**src/rtl/adder_sub_pipe_pkg.sv**
```systemverilog
// Shared definitions for the pipelined add/subtract unit: mode encoding and pipe depth.
package adder_sub_pipe_pkg;

  typedef enum logic {
    MODE_ADD = 1'b0,
    MODE_SUB = 1'b1
  } mode_e;

  // One pipeline stage resolves one slice of the carry chain.
  function automatic int stages_of(input int n, input int slice);
    return n / slice;
  endfunction

endpackage

```
**src/rtl/adder_sub_pipe_add_slice.sv**
```systemverilog
// One slice of the carry chain: W-bit add with carry in/out and the carry into the MSB.
module adder_sub_pipe_add_slice #(
  parameter int W = 8
) (
  input  logic [W-1:0] a,
  input  logic [W-1:0] b,
  input  logic         ci,
  output logic [W-1:0] s,
  output logic         co,
  output logic         cm
);

  logic [W-1:0] low;

  // Split at the MSB so the carry into it is visible for signed overflow.
  assign low      = {1'b0, a[W-2:0]} + {1'b0, b[W-2:0]} + {{(W-1){1'b0}}, ci};
  assign cm       = low[W-1];
  assign s[W-2:0] = low[W-2:0];
  assign {co, s[W-1]} = {1'b0, a[W-1]} + {1'b0, b[W-1]} + {1'b0, cm};

endmodule

```
**src/rtl/adder_sub_pipe.sv**
```systemverilog
// Pipelined add/subtract unit: one SLICE-bit carry slice per stage, valid/ready on both
// sides, status flags and optional signed saturation formed in the last stage.
module adder_sub_pipe
  import adder_sub_pipe_pkg::*;
#(
  parameter int N     = 32,
  parameter int SLICE = 8
) (
  input  logic         clk,
  input  logic         rst,
  input  logic         in_valid,
  output logic         in_ready,
  input  logic [N-1:0] a,
  input  logic [N-1:0] b,
  input  logic         cin,
  input  logic         cnt,
  input  logic         sat,
  output logic         out_valid,
  input  logic         out_ready,
  output logic [N-1:0] s,
  output logic         cout,
  output logic         ovf,
  output logic         zero,
  output logic         neg
);

  localparam int STAGES = stages_of(N, SLICE);
  localparam int LAST   = STAGES - 1;
  localparam logic [N-1:0] SAT_POS = {1'b0, {(N-1){1'b1}}};
  localparam logic [N-1:0] SAT_NEG = {1'b1, {(N-1){1'b0}}};

  if ((N % SLICE) != 0 || SLICE < 2) begin : g_bad_width
    $error("adder_sub_pipe: N must be a multiple of SLICE and SLICE must be at least 2");
  end

  // The whole pipe moves or holds as one; bubbles are kept in place.
  logic adv;
  assign adv      = ~out_valid | out_ready;
  assign in_ready = adv;

  genvar gi;
  for (gi = 0; gi < STAGES; gi++) begin : g_stage
    logic             v_i;
    logic             cnt_i;
    logic             sat_i;
    logic             c_i;
    logic [N-1:0]     a_i;
    logic [N-1:0]     b_i;
    logic [N-1:0]     r_i;
    logic [N-1:0]     r_o;
    logic [SLICE-1:0] b_eff;
    logic [SLICE-1:0] sum;
    logic             co;
    logic             cm;

    if (gi == 0) begin : g_src
      assign v_i   = in_valid;
      assign a_i   = a;
      assign b_i   = b;
      assign cnt_i = cnt;
      assign sat_i = sat;
      assign c_i   = cin;
      assign r_i   = '0;
    end else begin : g_src
      assign v_i   = g_stage[gi-1].g_reg.v_q;
      assign a_i   = g_stage[gi-1].g_reg.a_q;
      assign b_i   = g_stage[gi-1].g_reg.b_q;
      assign cnt_i = g_stage[gi-1].g_reg.cnt_q;
      assign sat_i = g_stage[gi-1].g_reg.sat_q;
      assign c_i   = g_stage[gi-1].g_reg.c_q;
      assign r_i   = g_stage[gi-1].g_reg.r_q;
    end

    assign b_eff = (mode_e'(cnt_i) == MODE_SUB) ? ~b_i[gi*SLICE +: SLICE]
                                                 :  b_i[gi*SLICE +: SLICE];

    adder_sub_pipe_add_slice #(
      .W (SLICE)
    ) u_slice (
      .a  (a_i[gi*SLICE +: SLICE]),
      .b  (b_eff),
      .ci (c_i),
      .s  (sum),
      .co (co),
      .cm (cm)
    );

    always_comb begin
      r_o                    = r_i;
      r_o[gi*SLICE +: SLICE] = sum;
    end

    if (gi < LAST) begin : g_reg
      logic         v_q;
      logic         cnt_q;
      logic         sat_q;
      logic         c_q;
      logic [N-1:0] a_q;
      logic [N-1:0] b_q;
      logic [N-1:0] r_q;

      always_ff @(posedge clk or negedge rst) begin
        if (!rst) begin
          v_q   <= 1'b0;
          cnt_q <= 1'b0;
          sat_q <= 1'b0;
          c_q   <= 1'b0;
          a_q   <= '0;
          b_q   <= '0;
          r_q   <= '0;
        end else if (adv) begin
          v_q   <= v_i;
          cnt_q <= cnt_i;
          sat_q <= sat_i;
          c_q   <= co;
          a_q   <= a_i;
          b_q   <= b_i;
          r_q   <= r_o;
        end
      end
    end
  end

  // With overflow both effective operands share A's sign, so A's MSB picks the clamp.
  logic         ovf_n;
  logic [N-1:0] s_n;

  assign ovf_n = g_stage[LAST].cm ^ g_stage[LAST].co;

  always_comb begin
    s_n = g_stage[LAST].r_o;
    if (ovf_n && g_stage[LAST].sat_i) begin
      s_n = g_stage[LAST].a_i[N-1] ? SAT_NEG : SAT_POS;
    end
  end

  always_ff @(posedge clk or negedge rst) begin
    if (!rst) begin
      out_valid <= 1'b0;
      s         <= '0;
      cout      <= 1'b0;
      ovf       <= 1'b0;
      zero      <= 1'b0;
      neg       <= 1'b0;
    end else if (adv) begin
      out_valid <= g_stage[LAST].v_i;
      s         <= s_n;
      cout      <= g_stage[LAST].co;
      ovf       <= ovf_n;
      zero      <= (s_n == '0);
      neg       <= s_n[N-1];
    end
  end

endmodule

```
**config.mk**
```make
export PLATFORM = ihp-sg13g2
export DESIGN_NAME = adder_sub_pipe
export DESIGN_NICKNAME = d
export VERILOG_FILES = /design/src/rtl/adder_sub_pipe_pkg.sv /design/src/rtl/adder_sub_pipe_add_slice.sv /design/src/rtl/adder_sub_pipe.sv
export SDC_FILE = /design/constraint.sdc
export NUM_CORES = 1
export LEC_CHECK = 0
export ABC_CLOCK_PERIOD_IN_PS = 2100
export BUFFER_PORTS_ARGS = -buffer_cell sg13g2_buf_2
export CELL_PAD_IN_SITES_DETAIL_PLACEMENT = 1
export CELL_PAD_IN_SITES_GLOBAL_PLACEMENT = 2
export CORE_MARGIN = 18
export CORE_UTILIZATION = 43
export DETAILED_ROUTE_END_ITERATION = 7
export PLACE_DENSITY_LB_ADDON = 0.12
export SKIP_LAST_GASP = 1
export SYNTH_ARGS = -nofsm -noshare
export SYNTH_HDL_FRONTEND = slang
export SYNTH_HIERARCHICAL = 1
export SYNTH_SLANG_ARGS = --single-unit
```
**constraint.sdc**
```tcl
create_clock -name clk -period 2.1 [get_ports clk]
set_input_delay 0.42 -clock clk [delete_from_list [all_inputs] [get_ports clk]]
set_output_delay 0.42 -clock clk [all_outputs]
set_load 0.03 [all_outputs]
```
; Yosys cells after proc, flatten, opt, wreduce, memory -nomap -nowiden
; Cells that the tools add are included.
[classes]
addsub = 16
muxes = 6
bitwise_logic = 7
n_reduce_logical = 2
[ops]
columns = operator, count
row1 = $mux W32, 2
row2 = $add A7 B7 Y8, 4
row3 = $add A8 B1 Y8, 4
row4 = $logic_not A32 Y1, 1
row5 = $mux W8, 4
row6 = $not A8 Y8, 4
row7 = $add A1 B1 Y2, 4
row8 = $add A2 B1 Y2, 4
row9 = $logic_and A1 B1 Y1, 1
row10 = $not A1 Y1, 1
row11 = $or A1 B1 Y1, 1
row12 = $xor A1 B1 Y1, 1
[word_totals]
regBits = 289
in_bits = 71
elab_cells = 58

; Depth between registers and ports, before layout
; Gate-level depths: netlist of the first run.
[depth]
word_depth = 9
ltp_mapped = 14

; Hierarchy
; The synthesis of the first run kept the hierarchy.
[by_module_without_submodules]
columns = module, n_inst, cells_each, area_per_inst_um2, seq_area_each_um2
row1 = adder_sub_pipe, 1, 536, 14624.1, 9405.8
row2 = adder_sub_pipe_add_slice, 4, 57, 602.3, 0.0

; Worst setup path before layout of the first run
; Ideal clock, no wire load.
[synth_timing]
path_kind = reg2reg
startpoint = register g_stage[2].g_reg.cnt_q
endpoint = register s[31]
setup_time_ps = 122
t_arrival_ps = 1776
path_slack_ps = 201
path_stages_with_launch = 14
n_path_buf = 2
path_cell_list = dfrbpq_1 buf_1 xor2_1 a22oi_1 nand3b_1 a21oi_2 nor2_2 a221oi_1 nor2_1 xnor2_1 nand2b_1 buf_8 mux2_1 mux2_1
[synth_between]
elab_chain_cells = 7
elab_cells_between_ends = 8
cone_classes = add/sub (4) / mux (2) / bitwise (1) / reduce/logical (1)
[synth_rtl]
columns = element, line_no
row1 = start: declaration, adder_sub_pipe.sv:95  ; logic cnt_q;
row2 = start signal: assignment, adder_sub_pipe.sv:113  ; cnt_q <= cnt_i;
row3 = $mux W8, adder_sub_pipe.sv:74  ; assign b_eff = (mode_e'(cnt_i) == MODE_SUB) ? ~b_i[gi*SLICE +: SLICE]
row4 = net g_stage[3].b_eff[3], adder_sub_pipe.sv:51  ; logic [SLICE-1:0] b_eff;
row5 = $add A7 B7 Y8, adder_sub_pipe_add_slice.sv:16  ; assign low = {1'b0, a[W-2:0]} + {1'b0, b[W-2:0]} + {{(W-1){1'b0}}, ci};
row6 = $add A8 B1 Y8, adder_sub_pipe_add_slice.sv:16
row7 = $add A2 B1 Y2, adder_sub_pipe_add_slice.sv:19  ; assign {co, s[W-1]} = {1'b0, a[W-1]} + {1'b0, b[W-1]} + {1'b0, cm};
row8 = net g_stage[3].co, adder_sub_pipe.sv:53  ; logic co;
row9 = $xor A1 B1 Y1, adder_sub_pipe.sv:128  ; assign ovf_n = g_stage[LAST].cm ^ g_stage[LAST].co;
row10 = $logic_and A1 B1 Y1, adder_sub_pipe.sv:132  ; if (ovf_n && g_stage[LAST].sat_i) begin
row11 = $mux W32, adder_sub_pipe.sv:132
row12 = end signal: assignment, adder_sub_pipe.sv:147  ; s <= s_n;
row13 = end: declaration, adder_sub_pipe.sv:20  ; output logic [N-1:0] s,
; The timed path passes the listed nets, and every way through them passes these cells.
; A chain may end at the register's enable or synchronous reset.

; Final worst setup path of the first run
[layout_timing]
startpoint = register g_stage[2].g_reg.cnt_q
endpoint = register s[18]
; The elaborated chain is that of the path after synthesis.

==> impl_metrics.tcl, run 1 <==
set metrics [dict create \
    run_status "complete, but fails checks" \
    violations "fanout limit" \
    cp_cell_sequence "xor2_1 -> a22oi_1 -> nand3b_1 -> a21oi_2 -> nor2_2 -> a221oi_1 -> nor2_1 -> xnor2_1 -> buf_1 -> nor3_2 -> buf_8 -> buf_2 -> a21oi_2 -> a21oi_2" \
    clockBufferDepth 3 \
    max_stage_delay_ns 0.23 \
    synth_fp_nets 835 \
    core_um2 39060 \
    wl_metal3_mm 14.42 \
    critical_path.endpoint "s[18]$_DFFE_PN0P_" \
    finClkSkew_ns 0.01309 \
    cpMostUsedCell "a21oi_2" \
    startpoint "g_stage[2].g_reg.cnt_q$_DFFE_PN0P_" \
    globalRoute.totalOverflow 0 \
    htree_levels 5 \
    critPathTopFamily "compound AO/OA/AOI/OAI gates" \
    slew_headroom 0.8880 \
    routed_wl_mm 29.50 \
    grtUsageTotal 0.07180 \
    hold_viol_final 0 \
    r2r-start "g_stage[2].g_reg.cnt_q$_DFFE_PN0P_" \
    crit_path_start_kind "flip-flop" \
    antenna_found_initial 0 \
    gp_congestion 0.4997 \
    initial_core_util 0.4361 \
    syn_area_um2 17030 \
    fin_crit_sh 0.9252 \
    crit_cells 14 \
    synthCells 764 \
    fin_crit_ns 1.943 \
    report.final.slew_viol_count 0 \
    dr.first_iter.drc_count 210 \
    avgViaCountPerCell 6.029 \
    die_area_um2 55240 \
    setup_tns_ns 0 \
    nFillCells 2396 \
    dp_slack_ns 0.04648 \
    yosysWarningCount 7 \
    drt-pass1-iter-count 4 \
    ys_seq_elements 192 \
    diodes 0 \
    critPathSlowestCell "dfrbpq_2" \
    clock.fmax_ghz 0.5147 \
    wl_metal2_mm 15.03 \
    io_pins 109 \
    cts_tree "built" \
    r2r_setup_slack_ns 0.16 \
    grt_max_degree 17 \
    layout_setup_ws_ns 0.1571 \
    rows 52 \
    worstPathMaxFanout 8 \
    fp.dieH_um 235.0 \
    cts.clk_slew.worst_paths_ns 0.03 \
    ctsHoldBuffers 0 \
    end_kind "flip-flop" \
    wl_metal4_um 52 \
    clock_tree.root_cell "buf_8" \
    post_drt_wl_per_cell_um 30.16 \
    crit_required_ns 2.35 \
    fin_util 0.5057 \
    synth.yosys.seq_area_share 0.5522 \
    syn_to_final_growth_pct 15.96 \
    place.detailed.hpwl_mm 23.36 \
    die_w_um 235.0 \
    reg2reg_depth 14 \
    final_nets 1051 \
    arrival_ns 2.19 \
    timing.rr.end "s[18]$_DFFE_PN0P_" \
    clock_sinks 192 \
    io_buffers 108 \
    hold_slack_ns 0.2300 \
    clock_latency_ns 0.38 \
    worstSetupPathType "reg2reg" \
    cp_num_buf_inv 3 \
    drc 0 \
    drv_fanout 1 \
    min_path_type "in2reg" \
    layout-drive-gt1-share 0.2515 \
    syn_area_per_cell_um2 22.30 \
    postRouteAntennaNets 0 \
    grt_pass1_vias 6779 \
    vias 5896 \
    cap_violations 0 \
    setup_violations 0 \
    grt_pass1_wl_mm 46.35 \
    tap-cell-count 0 \
    synth_cell_type_count 32 \
    worst_pin_slew_ns 0.2808 \
    cts_buffers 49 \
]
[worst min path at each step]
stage,cells after the start,slack [ns],end,from
detailed placement,1,0.29,out_valid$_DFFE_PN0P_,g_stage[2].g_reg.v_q$_DFFE_PN0P_
global placement,2,0.27,g_stage[2].g_reg.sat_q$_DFFE_PN0P_,g_stage[1].g_reg.sat_q$_DFFE_PN0P_
global route,2,0.18,g_stage[0].g_reg.b_q[21]$_DFFE_PN0P_,b[21]
CTS,2,0.18,g_stage[0].g_reg.a_q[26]$_DFFE_PN0P_,a[26]
floorplan,2,0.26,g_stage[2].g_reg.sat_q$_DFFE_PN0P_,g_stage[1].g_reg.sat_q$_DFFE_PN0P_
finish,2,0.23,g_stage[0].g_reg.a_q[26]$_DFFE_PN0P_,a[26]
[repair_timing]
| action | 4_1_cts | 5_1_grt |
|---|---|---|
| setup buffers | 0 | 4 |
| resized for setup | 0 | 6 |
| setup endpoints to repair | 0 | 26 |
[sequential cells by signal, indices dropped and copies added, names as in the netlist]
signal,flops
ovf,1
g_stage.g_reg.cnt_q,3
g_stage.g_reg.v_q,3
cout,1
g_stage.g_reg.b_q,48
g_stage.g_reg.sat_q,3
g_stage.g_reg.r_q,48
g_stage.g_reg.c_q,3
zero,1
out_valid,1
s,32
g_stage.g_reg.a_q,48
[layer usage]
metal	up-vias	part of all wire	global-route usage
Metal1	3240	-	-
Metal2	2638	0.51	0.1605
Metal3	18	0.49	0.1293
Metal4	0	0.0018	0
Metal5	-	0	0
[area by class of cell]
cell class / instances / area (um2) / share of cell area
clock buffer: 49 / 1504 / 0.07615
inverter: 18 / 97.98 / 0.004960
multi-input combinational: 516 / 6996 / 0.3542
sequential: 192 / 9408 / 0.4763
timing repair buffer: 203 / 1745 / 0.08837
[cells by family after synthesis]
family / after synthesis / share of synthesized area
AND/OR/NAND/NOR: 132 / 0.06796
flip-flops: 192 / 0.5522
XOR/XNOR: 97 / 0.08266
AO/OA/AOI/OAI: 129 / 0.09170
buffers and inverters: 56 / 0.03707
multiplexers: 158 / 0.1684
[cell usage after synthesis]
library cell  instances  area share
buf_1                 7      0.0030
buf_8                 6      0.0083
xor2_1               48       0.041
nand2_1               9      0.0038
buf_2                21       0.011
mux2_1              157        0.17
nor3_1               12      0.0064
nor2b_1               4      0.0021
and4_1                2      0.0017
nor2_1               56       0.024
nand4_1               1     0.00064
a22oi_1               4      0.0025
nand3_1               8      0.0043
buf_4                 1     0.00085
or2_2                 4      0.0026
and2_1                4      0.0021
o21ai_1              18      0.0096
inv_1                18      0.0058
a221oi_1              4      0.0034
a21oi_1              35       0.019
nor2_2                4      0.0026
or2_1                 4      0.0021
xnor2_1              49       0.042
nor4_1                8      0.0051
buf_16                3      0.0080
mux2_2                1      0.0012
dfrbpq_1            192        0.55
a21o_1                4      0.0030
nand3b_1              8      0.0060
nor3_2                1     0.00096
nand2b_1              7      0.0037
a21oi_2              64       0.055
[layout by cell type (no fill, tap or decap)]
| master | instances |
|---|---|
| a21oi_1 | 35 |
| nand3_1 | 8 |
| buf_16 | 16 |
| mux2_1 | 157 |
| or2_1 | 4 |
| inv_1 | 18 |
| nor2_1 | 56 |
| a21o_1 | 4 |
| xnor2_1 | 49 |
| nand3b_1 | 8 |
| a22oi_1 | 4 |
| nand2_1 | 9 |
| and2_1 | 4 |
| nand4_1 | 1 |
| nor3_2 | 1 |
| o21ai_1 | 18 |
| nor2b_1 | 4 |
| mux2_2 | 1 |
| buf_4 | 4 |
| nor4_1 | 8 |
| buf_1 | 81 |
| buf_2 | 116 |
| a221oi_1 | 4 |
| xor2_1 | 48 |
| nand2b_1 | 7 |
| nor2_2 | 4 |
| or2_2 | 4 |
| a21oi_2 | 64 |
| and4_1 | 2 |
| buf_8 | 35 |
| dfrbpq_1 | 191 |
| dfrbpq_2 | 1 |
| nor3_1 | 12 |
[metrics by stage]
stage / instance area [um2] / instances
after floorplan: 17030 / 764
after global placement: 18190 / 925
after detailed placement: 18190 / 925
after CTS: 19690 / 974
after global routing: 19750 / 978
final: 19750 / 978
Power of run 1 is not shown: default switching activity piles up to over one toggle a cycle in this logic, so the estimate is an artifact.
==> run 2, diff against run 1 <==
--- a/config.mk
+++ b/config.mk
@@ -12,7 +12,7 @@
 export CORE_MARGIN = 18
 export CORE_UTILIZATION = 43
 export DETAILED_ROUTE_END_ITERATION = 7
-export PLACE_DENSITY_LB_ADDON = 0.12
+export PLACE_DENSITY = 0.84
 export SKIP_LAST_GASP = 1
 export SYNTH_ARGS = -nofsm -noshare
 export SYNTH_HDL_FRONTEND = slang
==> run 2 against run 1 <==
  * The run still ends with fanout limit unresolved
  * Utilization up 0.46 points
  * Routed wire length down 4.0%
  * Die area stayed put
  * Clock skew is 0.0073 ns lower
  * Via count rose by 2.6%
==> impl_metrics.tcl, run 2 (synthesis results as in run 1) <==
set metrics [dict create \
    nFillCells 2404 \
    layout_setup_ws_ns 0.09424 \
    arrival_ns 2.25 \
    diodes 0 \
    worstPathMaxFanout 8 \
    dr.first_iter.drc_count 133 \
    fin_crit_sh 0.9551 \
    final_cells 995 \
    setup_violations 0 \
    finClkSkew_ns 0.005819 \
    postRouteAntennaNets 0 \
    globalRoute.totalOverflow 0 \
    place.detailed.hpwl_mm 22.07 \
    min_path_type "in2reg" \
    die_w_um 235.0 \
    vias 6050 \
    tap-cell-count 0 \
    htree_levels 5 \
    placed_cell_area_um2 18270 \
    post-place-cells 933 \
    clock_tree.root_cell "buf_8" \
    crit_path_start_kind "flip-flop" \
    fin_area_um2 19930 \
    die_area_um2 55240 \
    layout_commonest_cell "dfrbpq_1" \
    avgViaCountPerCell 6.080 \
    fin_util 0.5102 \
    wl_metal3_mm 13.75 \
    violations "fanout limit" \
    antenna_found_initial 0 \
    final_nets 1068 \
    clockBufferDepth 3 \
    grt_max_degree 17 \
    cap_violations 0 \
    drt-pass1-iter-count 4 \
    drv_fanout 1 \
    crit_required_ns 2.35 \
    largestRegisters "g_stage.g_reg.a_q (48), g_stage.g_reg.b_q (48), g_stage.g_reg.r_q (48)" \
    cts_buffers 49 \
    post_drt_wl_per_cell_um 28.45 \
    clock_latency_ns 0.37 \
    core_um2 39060 \
    routed_wl_mm 28.31 \
    worst_pin_slew_ns 0.2607 \
    fin_crit_ns 2.006 \
    run_status "complete, but fails checks" \
    io_pins 109 \
    rows 52 \
    grt_pass1_wl_mm 45.12 \
    final_cell_mix "dfrbpq_1 (191), mux2_1 (157), buf_2 (118)" \
    drc 0 \
    clock.fmax_ghz 0.4986 \
    cts.clk_slew.worst_paths_ns 0.03 \
    grtUsageTotal 0.06925 \
    ctsHoldBuffers 0 \
    hold_viol_final 0 \
    slew_headroom 0.8960 \
    gp_congestion 0.4998 \
    clock_sinks 192 \
    fp.dieH_um 235.0 \
    initial_core_util 0.4361 \
    grt_pass1_vias 6895 \
    wl_metal4_um 44 \
    wl_metal2_mm 14.52 \
    end_kind "flip-flop" \
    dp_slack_ns -0.03019 \
    worstSetupPathType "reg2reg" \
    report.final.slew_viol_count 0 \
    layout-drive-gt1-share 0.2553 \
    cts_tree "built" \
    syn_to_final_growth_pct 17.00 \
    io_buffers 108 \
]
==> run 2: cell count changes in the layout (fill, tap and decap cells not counted), sizes merged <==
cell | before | now
buf | 252 | 269
==> run 2: layer usage <==
layer   global-route usage  up-vias  part of all wire
Metal3              0.1231       11              0.49
Metal1                   -     3289                 -
Metal2              0.1569     2750              0.51
Metal5                   0        -                 0
Metal4                   0        0            0.0016
==> run 2: final cells by class <==
class	instances	area (um2)	area share
Sequential cell	192	9408	0.4720
Multi-Input combinational cell	516	7005	0.3515
Timing Repair Buffer	220	1912	0.09596
Clock buffer	49	1504	0.07547
Inverter	18	99.79	0.005007
==> run 2: stage by stage <==
stage | TNS [ns] | hold slack, ns
2_1_floorplan | 0 | 0.2623
3_3_place_gp | 0 | 0.2728
3_5_place_dp | -0.2200 | 0.2783
4_1_cts | 0 | 0.2158
5_1_grt | -0.7683 | 0.2107
6_report | 0 | 0.2402
==> run 2: path summary, 6_finish.rpt <==
| path | endpoint | cells past startpoint | from | slack, ns |
|---|---|---|---|---|
| worst max register to register | s[21]$_DFFE_PN0P_ | 15 | g_stage[2].g_reg.cnt_q$_DFFE_PN0P_ | 0.09 |
| worst min register to register | out_valid$_DFFE_PN0P_ | 1 | g_stage[2].g_reg.v_q$_DFFE_PN0P_ | 0.28 |
| min in group asynchronous | g_stage[0].g_reg.b_q[8]$_DFFE_PN0P_ | 1 | rst | 0.32 |
| worst min-delay path | g_stage[0].g_reg.b_q[24]$_DFFE_PN0P_ | 2 | b[24] | 0.24 |
| worst max-delay path | s[21]$_DFFE_PN0P_ | 15 | g_stage[2].g_reg.cnt_q$_DFFE_PN0P_ | 0.09 |
| max in group asynchronous | s[24]$_DFFE_PN0P_ | 4 | rst | 1.18 |
==> run 2: what timing repair did <==
| action | 4_1_cts | 5_1_grt |
|---|---|---|
| setup buffers | 5 | 8 |
| endpoints found under the setup margin | 22 | 33 |
| pin swaps | 3 | 7 |
| resized for setup | 0 | 13 |
==> run 2: worst max-delay path, stage by stage (launching register included) <==
cell	delay [ns]
dfrbpq_2	0.22
xor2_1	0.14
a22oi_1	0.17
buf_1	0.12
nand3b_1	0.10
nand2_2	0.07
nor2_2	0.05
a221oi_1	0.15
nor2_1	0.08
xnor2_1	0.14
buf_1	0.10
nor3_2	0.17
buf_8	0.14
buf_4	0.13
a21oi_2	0.04
a21oi_2	0.07
Power of run 2 is left out for the same reason.
==> run 3, diff against run 2 <==
--- a/config.mk
+++ b/config.mk
@@ -5,14 +5,15 @@
 export SDC_FILE = /design/constraint.sdc
 export NUM_CORES = 1
 export LEC_CHECK = 0
+export ABC_AREA = 1
 export ABC_CLOCK_PERIOD_IN_PS = 2100
 export BUFFER_PORTS_ARGS = -buffer_cell sg13g2_buf_2
 export CELL_PAD_IN_SITES_DETAIL_PLACEMENT = 1
 export CELL_PAD_IN_SITES_GLOBAL_PLACEMENT = 2
 export CORE_MARGIN = 18
-export CORE_UTILIZATION = 43
+export CORE_UTILIZATION = 41
 export DETAILED_ROUTE_END_ITERATION = 7
-export PLACE_DENSITY = 0.84
+export PLACE_DENSITY = 0.83
 export SKIP_LAST_GASP = 1
 export SYNTH_ARGS = -nofsm -noshare
 export SYNTH_HDL_FRONTEND = slang
==> run 3 against run 2 <==
  * The flow finishes with violations (fanout limit, setup timing)
  * Global-route usage decreased by 0.14 points
  * Highest routed layer unchanged
  * Sequential cell count is the same
  * Non-clock buffer count is 12 higher
  * Register-to-register slack got worse by 0.16 ns
  * Setup slack got worse by 0.16 ns
  * Utilization fell by 1.3 points
  * Clock-buffer cell count unchanged
==> impl_metrics.tcl, run 3 <==
set metrics [dict create \
    synth_cell_type_count 27 \
    clock_tree.root_cell "buf_8" \
    syn_to_final_growth_pct 18.38 \
    min_delay_worst_endpoint "g_stage[0].g_reg.b_q[27]$_DFFE_PN0P_" \
    fp.dieH_um 237.0 \
    largestRegisters "g_stage.g_reg.a_q (48), g_stage.g_reg.b_q (48), g_stage.g_reg.r_q (48)" \
    drt-pass1-iter-count 4 \
    wl_metal3_mm 13.30 \
    violations "fanout limit, setup timing" \
    yosysWarningCount 7 \
    cts.clk_slew.worst_paths_ns 0.03 \
    wl_metal4_um 81 \
    synthTopCellsByCount "dfrbpq_1 (192), nand2_1 (106), mux2_1 (101), inv_1 (82), xor2_1 (80)" \
    grtUsageTotal 0.06782 \
    report.final.slew_viol_count 0 \
    avgViaCountPerCell 5.682 \
    hold_slack_ns 0.2137 \
    wl_metal2_mm 15.01 \
    fin_crit_sh 1.030 \
    cts_buffers 49 \
    worst_pin_slew_ns 0.3558 \
    synth_top_area_frac 0.5678 \
    die_area_um2 56180 \
    hold_start "b[27]" \
    syn_area_um2 16570 \
    synthCells 849 \
    layout_setup_ws_ns -0.06347 \
    reg2reg_depth 30 \
    grt_max_degree 17 \
    cpMostUsedCell "nand2_2" \
    io_buffers 108 \
    ys_seq_elements 192 \
    initial_core_util 0.4201 \
    clockBufferDepth 3 \
    slew_headroom 0.8581 \
    timing.rr.end "zero$_DFFE_PN0P_" \
    syn_area_per_cell_um2 19.51 \
    r2r-start "g_stage[2].g_reg.cnt_q$_DFFE_PN0P_" \
    cap_violations 0 \
    vias 6188 \
    synth.area.top_cells "dfrbpq_1 (57%), mux2_1 (11%), xor2_1 (7.0%), nand2_1 (4.6%), nand2_2 (3.9%)" \
    routed_wl_mm 28.39 \
    drc 0 \
    critPathSlowestCell "dfrbpq_2" \
    clock.fmax_ghz 0.4622 \
    worstPathMaxFanout 6 \
    clock_sinks 192 \
    synth_fp_nets 920 \
    place.detailed.hpwl_mm 21.99 \
    die_w_um 237.0 \
    synth_top_area_cell "dfrbpq_1" \
    synth.most_common_cell "dfrbpq_1" \
    dr.first_iter.drc_count 157 \
    gp_congestion 0.4960 \
    io_pins 109 \
    ctsHoldBuffers 0 \
    globalRoute.totalOverflow 0 \
    layout-drive-gt1-share 0.2433 \
    drv_fanout 1 \
    min_path_type "in2reg" \
    post_drt_wl_per_cell_um 26.07 \
    finClkSkew_ns 0.005095 \
    antenna_found_initial 0 \
    rsz0062_at_grt "true" \
    crit_required_ns 2.36 \
    hold_viol_final 0 \
    rows 52 \
    synth_ff_type "dfrbpq_1" \
    cp_num_buf_inv 4 \
    postRouteAntennaNets 0 \
    max_stage_delay_ns 0.21 \
    synth.yosys.seq_area_share 0.5678 \
    end_kind "flip-flop" \
    cts_tree "built" \
    core_um2 39440 \
    arrival_ns 2.42 \
    tap-cell-count 0 \
    r2r_setup_slack_ns -0.06 \
    crit_path_start_kind "flip-flop" \
    fin_crit_ns 2.163 \
    grt_pass1_vias 6894 \
    layout_commonest_cell "dfrbpq_1" \
    worstSetupPathType "reg2reg" \
    diodes 0 \
    final_nets 1162 \
    setup_violations 10 \
    run_status "complete, but fails checks" \
    clock_latency_ns 0.37 \
    grt_pass1_wl_mm 44.67 \
    min_path_cells 3 \
    final_cell_mix "dfrbpq_1 (191), buf_2 (117), nand2_1 (105)" \
    htree_levels 5 \
    critPathTopFamily "simple AND/OR/NAND/NOR gates" \
]
run 3: metal layers:
metal,vias up,track usage,part of all wire
Metal1,3382,-,-
Metal2,2785,0.1563,0.53
Metal3,21,0.1185,0.47
Metal4,0,0,0.0029
Metal5,-,0,0
run 3: how the worst max path moves through the flow:
stage	start	slack, ns	endpoint	depth (start not counted)
after floorplan	g_stage[2].g_reg.cnt_q$_DFFE_PN0P_	0.003	zero$_DFFE_PN0P_	28
after global placement	g_stage[2].g_reg.cnt_q$_DFFE_PN0P_	-0.02	s[4]$_DFFE_PN0P_	20
after CTS	g_stage[2].g_reg.cnt_q$_DFFE_PN0P_	0.0007	zero$_DFFE_PN0P_	30
after global routing	g_stage[2].g_reg.cnt_q$_DFFE_PN0P_	-0.26	zero$_DFFE_PN0P_	30
after detailed placement	g_stage[2].g_reg.cnt_q$_DFFE_PN0P_	-0.13	s[3]$_DFFE_PN0P_	20
final	g_stage[2].g_reg.cnt_q$_DFFE_PN0P_	-0.06	zero$_DFFE_PN0P_	30
run 3: kinds of logic (layout without fill, tap and decap cells):
family          count (synthesis)  in the layout  synth area share
mux                           101            101            0.1106
flops                         192            192            0.5678
xor+xnor                       85             85           0.07448
simple gates                  230            230            0.1193
compound gates                108            108           0.06400
buf+inv                       133            373           0.06385
run 3: worst register-to-register path: cells and delay by family, from the launching register on:
kind	cells	stage delay, ns
AND/OR/NAND/NOR	23	1.26
buffers and inverters	4	0.27
flip-flops	1	0.21
AO/OA/AOI/OAI	2	0.17
XOR/XNOR	1	0.16
run 3: what timing repair did:
| item | CTS | global route |
|---|---|---|
| gates resized for setup | 3 | 11 |
| setup buffers | 11 | 11 |
| pin swaps | 7 | 11 |
| setup endpoints to repair | 30 | 33 |
run 3: cell type report:
type | instances | area [um2]
Inverter | 92 | 538.9
Timing Repair Buffer | 232 | 2054
Fill cell | 2517 | 19830
Clock buffer | 49 | 1504
Sequential cell | 192 | 9408
Multi-Input combinational cell | 524 | 6107
run 3: per-stage QoR:
step / setup TNS, ns / worst slack, ns / cells / util / instance area, um2
after floorplan: 0 / 0.003333 / 849 / - / 16570
after global placement: -0.1276 / -0.01715 / 1018 / 0.4528 / 17860
after detailed placement: -2.585 / -0.1279 / 1018 / 0.4528 / 17860
after CTS: 0 / 0.0006770 / 1078 / 0.4932 / 19450
after global routing: -4.979 / -0.2565 / 1089 / 0.4973 / 19610
final: -0.2537 / -0.06347 / 1089 / 0.4973 / 19610
Power of run 3 is left out for the same reason.
